`src/rtl/ch_packer_pkg.sv`:
```
// Shared defaults and state encoding for the channel packer.
package ch_packer_pkg;

    localparam int unsigned DEF_DATA_W = 4;
    localparam int unsigned DEF_RATIO  = 4;
    localparam int unsigned CNT_W      = $clog2(DEF_RATIO) + 1;

    typedef enum logic {
        FILL = 1'b0,
        FULL = 1'b1
    } state_t;

endpackage

```
`src/rtl/ch_packer.sv`:
```
// Packs RATIO narrow beats into one wide word, beat 0 in the LSBs.
// Optional CH_PACKER_FLUSH_EN adds io_flush / io_deq_count for partial words.
module ch_packer
    import ch_packer_pkg::*;
#(
    parameter int unsigned DATA_W = DEF_DATA_W,
    parameter int unsigned RATIO  = DEF_RATIO
) (
    input  logic                     clk,
    input  logic                     reset,
    input  logic                     io_enq_valid,
    input  logic [DATA_W-1:0]        io_enq_data,
    output logic                     io_enq_ready,
    output logic                     io_deq_valid,
    output logic [DATA_W*RATIO-1:0]  io_deq_data,
    input  logic                     io_deq_ready
`ifdef CH_PACKER_FLUSH_EN
    ,
    input  logic                     io_flush,
    output logic [$clog2(RATIO):0]   io_deq_count
`endif
);

    localparam int unsigned CW = $clog2(RATIO) + 1;

    logic [CW-1:0] count;
    logic [CW-1:0] wr_idx;
    logic          full;
    logic          enq_fire;
    logic          deq_fire;
    state_t        state;

`ifdef CH_PACKER_FLUSH_EN
    // A flushed partial word is held in FULL with count below RATIO.
    logic flushed;
    assign full         = (count == CW'(RATIO)) || flushed;
    assign io_deq_count = count;
`else
    assign full = (count == CW'(RATIO));
`endif

    always_comb begin
        state = FILL;
        if (full) begin
            state = FULL;
        end
    end

    assign io_enq_ready = (state == FILL) || io_deq_ready;
    assign io_deq_valid = (state == FULL);
    assign enq_fire     = io_enq_valid && io_enq_ready;
    assign deq_fire     = io_deq_valid && io_deq_ready;
    // An enq alongside a deq starts the next word in lane 0.
    assign wr_idx       = deq_fire ? '0 : count;

    always_ff @(posedge clk) begin
        if (reset) begin
            count <= '0;
        end else if (deq_fire) begin
            count <= enq_fire ? CW'(1) : '0;
        end else if (enq_fire) begin
            count <= count + CW'(1);
        end
    end

`ifdef CH_PACKER_FLUSH_EN
    always_ff @(posedge clk) begin
        if (reset) begin
            flushed <= 1'b0;
        end else if (deq_fire) begin
            flushed <= 1'b0;
        end else if ((state == FILL) && io_flush && ((count != '0) || enq_fire)) begin
            flushed <= 1'b1;
        end
    end
`endif

    for (genvar i = 0; i < int'(RATIO); i++) begin : g_lane
        logic [DATA_W-1:0] lane;

        // Lanes are cleared on every deq so unwritten lanes read as zero.
        always_ff @(posedge clk) begin
            if (reset) begin
                lane <= '0;
            end else if (enq_fire && (wr_idx == CW'(i))) begin
                lane <= io_enq_data;
            end else if (deq_fire) begin
                lane <= '0;
            end
        end

        assign io_deq_data[i*DATA_W +: DATA_W] = lane;
    end

endmodule

```
`config.mk`:
```
export PLATFORM = asap7
export DESIGN_NAME = ch_packer
export DESIGN_NICKNAME = d
export VERILOG_FILES = /design/src/rtl/ch_packer_pkg.sv /design/src/rtl/ch_packer.sv
export SDC_FILE = /design/constraint.sdc
export NUM_CORES = 1
export LEC_CHECK = 0
export ABC_AREA = 1
export BUFFER_PORTS_ARGS = -buffer_cell BUFx2_ASAP7_75t_R
export CAP_MARGIN = 15
export CORE_AREA = 3 3 8.4 8.6
export CORNER = TC
export CTS_CLUSTER_DIAMETER = 40
export DETAILED_ROUTE_END_ITERATION = 6
export DIE_AREA = 0 0 11.4 11.6
export PLACE_DENSITY = 0.78
export SLEW_MARGIN = 20
export SYNTH_ARGS = -nofsm -noshare
export SYNTH_HDL_FRONTEND = slang
export SYNTH_SLANG_ARGS = --single-unit
```
`constraint.sdc`:
```
# times in ps, capacitances in fF
create_clock -name clk -period 320 [get_ports clk]
set_clock_uncertainty 15 [all_clocks]
set_input_delay 64 -clock clk [delete_from_list [all_inputs] [get_ports clk]]
set_output_delay 64 -clock clk [all_outputs]
set_load 1 [all_outputs]
```
## After elaboration in Yosys (flattened, before gate mapping)

Index checks and enable logic that the tools add are counted.

| word-level totals | value |
|---|---|
| register bits after elaboration | 19 |
| input bits | 8 |
| logic and storage cells | 34 |

| cells by class | value |
|---|---|
| add/subtract/negate cells | 1 |
| equal/unequal tests | 4 |
| mux-type cells | 10 |
| bitwise operators | 1 |
| reduce and logical (&&, ||, !) cells | 13 |

Operators with widths:

| kind | count |
|---|---|
| two-way mux 4 bit | 5 |
| nonzero test 2 bit | 5 |
| two-way mux 3 bit | 3 |
| equality test 3 x 2 -> 1 bit (second input constant) | 2 |
| logical AND 1 bit | 6 |
| adder 3 x 1 -> 3 bit (second input constant) | 1 |
| equality test 3 x 1 -> 1 bit (second input constant) | 1 |
| equality test 3 bit (second input constant) | 1 |
| zero test 3 bit | 1 |
| two-way mux 1 bit | 2 |
| logical OR 1 bit | 1 |
| inverter 1 bit | 1 |

## Depth between registers and ports, before layout

| logic depth | value |
|---|---|
| depth in word-level cells | 7 |
| gate-level depth with buffers | 8 |

## Worst setup path after synthesis

No wires, ideal clock.

| timing path | value |
|---|---|
| path kind | flip-flop to flip-flop |
| start point | register count[1] |
| end point | register count[0] |
| arrival | 242.1 ps |
| data required time | 289.4 ps |
| setup slack | 47.3 ps |
| cell stages (with the launch flop) | 7 |
| clock period less this slack | 272.7 ps |
| path through | DFFHQNx1 -> NAND2x2 -> NOR2x2 -> AOI21x1 -> AND2x4 -> AO21x1 -> AND2x4 |

| on the way | value |
|---|---|
| longest elaborated chain between the ends | 7 |
| elaborated cells between the ends (all ways) | 9 |

Ends and longest elaborated chain:

| item | line | source |
|---|---|---|
| start, declared | ch_packer.sv:26 | `logic [CW-1:0] count;` |
| start signal, assigned | ch_packer.sv:60 | `count <= enq_fire ? CW'(1) : '0;` |
| start signal, assigned | ch_packer.sv:62 | `count <= count + CW'(1);` |
| equality test 3 bit * | ch_packer.sv:39 | `assign full = (count == CW'(RATIO));` |
| two-way mux 1 bit * | ch_packer.sv:44 | `if (full) begin` |
| named net io_deq_valid | ch_packer.sv:14 | `output logic io_deq_valid,` |
| inverter 1 bit | ch_packer.sv:49 | `assign io_enq_ready = (state == FILL) \|\| io_deq_ready;` |
| logical OR 1 bit | ch_packer.sv:49 |  |
| logical AND 1 bit | ch_packer.sv:51 | `assign enq_fire = io_enq_valid && io_enq_ready;` |
| two-way mux 1 bit | ch_packer.sv:60 |  |
| two-way mux 3 bit | ch_packer.sv:59 | `end else if (deq_fire) begin` |

The timed path passes the listed nets; every way through them passes the cells marked *.
A chain may end at the register's enable or synchronous reset.

## Worst setup path after layout

| timing path | value |
|---|---|
| start point | register count[0] |
| end point | output port io_enq_ready |

| on the way | value |
|---|---|
| longest elaborated chain between the ends | 4 |

Ends and longest elaborated chain:

| item | line | source |
|---|---|---|
| equality test 3 bit | ch_packer.sv:39 |  |
| two-way mux 1 bit | ch_packer.sv:44 |  |
| inverter 1 bit | ch_packer.sv:49 |  |
| logical OR 1 bit | ch_packer.sv:49 |  |
| end, declared | ch_packer.sv:13 | `output logic io_enq_ready,` |

Every way passes these cells.

==> results.json <==
{
  "worst_r2r_startpoint": "count[0]",
  "worst_pin_slew_ps": 79.9,
  "cts_sinks": 19,
  "ctsResizeCount": 0,
  "crit_type": "reg2out",
  "dp_slack_ps": 57.6,
  "finalHoldViolCount": 0,
  "ys_ff_latch": 19,
  "vdd_ir_drop_max_mv": 3.89,
  "die_y_um": 11.6,
  "dp.cells": 178,
  "hold_class": "in2reg",
  "drtPass1Iterations": 2,
  "htreeDepth": 1,
  "power.density_nw_per_um2": 8240,
  "fin_nets": 153,
  "synth_nets": 125,
  "rows": 19,
  "port_buffers": 25,
  "fmax_mhz": 3610,
  "cts_buffers": 3,
  "wl_per_cell_um": 1.65,
  "routed_via_density": 5.70,
  "multi_input_area_um2": 7.98,
  "cts.path.max_buffers": 2,
  "synth_warnings": 1,
  "cts_tree": "built",
  "crit_path_end_kind": "primary output",
  "grt_overflow": 0,
  "post-route-min-period_ps": 277,
  "cts_root_buf": "BUFx2",
  "dr_wl_m3_um": 134,
  "worstPathArrival_ps": 198,
  "crit_path_start": "count[0]",
  "ctsHoldBuffers": 0,
  "ioPinCount": 26,
  "grt_max_degree": 14,
  "nFillCells": 156,
  "slew_violations": 0,
  "vias": 1038,
  "postCtsSetupRepairBufs": 0,
  "cp_max_fo": 5,
  "core_um2": 27.4,
  "die_width_um": 11.4,
  "insertion_delay_ps": 47,
  "drc_errors": 0,
  "fin_crit_sh": 0.866,
  "synthToLayoutAreaGrowth_pct": 21.2,
  "synthesis.area_um2": 15.0,
  "dieArea_um2": 132,
  "grt_pass1_wl_um": 485,
  "reg2reg_to": "g_lane[0].lane[2]",
  "antenna_cells": 0,
  "clk_pin_slew_ps": 36,
  "syn_inst": 117,
  "final_common_cell": "BUFx2",
  "gp_congestion": 0.500,
  "ant_nets": 0,
  "drv_cap": 0,
  "critPathRequiredTime_ps": 241,
  "syn_avg_cell_area_um2": 0.128,
  "ff2ff_path_depth": 7,
  "fin_area_um2": 18.2,
  "outcome": "finished clean",
  "setup_violations": 0,
  "setup-tns-final_ps": 0,
  "critPathCapture": "io_enq_ready",
  "grt_pass1_vias": 1011,
  "slew_headroom": 0.750,
  "m2Wirelength_um": 111,
  "grt_use_total": 0.0283,
  "rsz0062_at_grt": "no",
  "placed_cell_area_um2": 17.7,
  "final_cell_mix": "BUFx2, INVx1, DFFHQNx1, AOI21x1, NAND3x1",
  "worst_slack_ps": 42.8,
  "dp_hpwl_um": 255,
  "final_cells": 182,
  "drive_above_1_share": 0.347,
  "synth.distinct_cells": 20,
  "ff_latch_area_um2": 5.54,
  "crit_path_start_kind": "flop",
  "drtIter0Drc": 10,
  "finalWirelength_um": 300,
  "m4_length_um": 32,
  "start_util": 0.546,
  "ys_seq_area_frac": 0.370,
  "regToRegSetupSlack_ps": 55,
  "total_leakage_power_nw": 16.0
}
[report_power, final]
part | leakage (nW) | switching [mW] | internal, mW
clock network | 0.512 | 0.0223 | 0.0228
logic | 11.2 | 0.0171 | 0.0123
registers | 4.21 | 0.00143 | 0.0738
total | 16.0 | 0.0408 | 0.109
[flip-flops by register name, summed over array words and instances, names as in the netlist]
name         count
count            3
g_lane.lane     16
[routing by layer]
metal,global-route usage,up-vias,share of wire
M5,0.0135,0,0.067
M1,-,422,-
M4,0.0167,17,0.11
M6,0,0,0
M2,0.0572,547,0.37
M7,0,-,0
M3,0.0513,52,0.45
[critical path, cell delays in order (launching register included)]
cell      delay, ps
DFFHQNx1         68
NAND2x2          26
NOR2x2           22
NAND2x1          16
BUFx2            21
[kinds of logic after synthesis]
kind of cell | count (synthesis) | synth area share
AO/OA/AOI/OAI | 25 | 0.187
flip-flops | 19 | 0.370
AND/OR/NAND/NOR | 45 | 0.346
buffers and inverters | 28 | 0.0974
[cell usage after synthesis]
cell type	number	share of area
AND2x4	2	0.019
INVx2	1	0.0039
BUFx6f	1	0.0097
AOI211x1	1	0.012
INVx1	22	0.064
NAND3x1	13	0.14
NOR2x1	3	0.018
OA21x2	2	0.014
AND2x2	9	0.053
OA211x2	1	0.0078
AO21x1	5	0.029
BUFx2	4	0.019
NAND2x1	9	0.053
NAND2x2	2	0.019
AND3x1	2	0.012
AOI21x1	15	0.12
OR3x1	4	0.023
OAI21x1	1	0.0078
DFFHQNx1	19	0.37
NOR2x2	1	0.0097
[how the worst min path moves through the flow]
stage	endpoint	startpoint	cells past startpoint	slack (ps)
finish	g_lane[3].lane[3]	io_enq_data[3]	3	32
global route	g_lane[3].lane[1]	reset	2	30
CTS	g_lane[3].lane[3]	io_enq_data[3]	3	31
detailed placement	g_lane[3].lane[1]	g_lane[3].lane[1]	2	52
global placement	g_lane[3].lane[2]	g_lane[3].lane[2]	2	51
floorplan	g_lane[3].lane[0]	g_lane[3].lane[0]	2	49
[metrics by stage]
step                      hold slack (ps)   util  power (mW)
after floorplan                      49.4      -       0.101
after global routing                 30.0  0.662       0.154
after CTS                            30.8  0.662       0.150
after global placement               51.2  0.646       0.108
final                                31.5  0.662       0.150
after detailed placement             51.8  0.646       0.108
[area by class of cell]
class | count | share of cell area
sequential | 19 | 0.305
clock buffer | 4 | 0.0233
multi-input combinational | 70 | 0.439
tap | 38 | 0.0610
inverter | 23 | 0.0562
timing repair buffer | 28 | 0.115
Power figures use the tool's default switching activity.
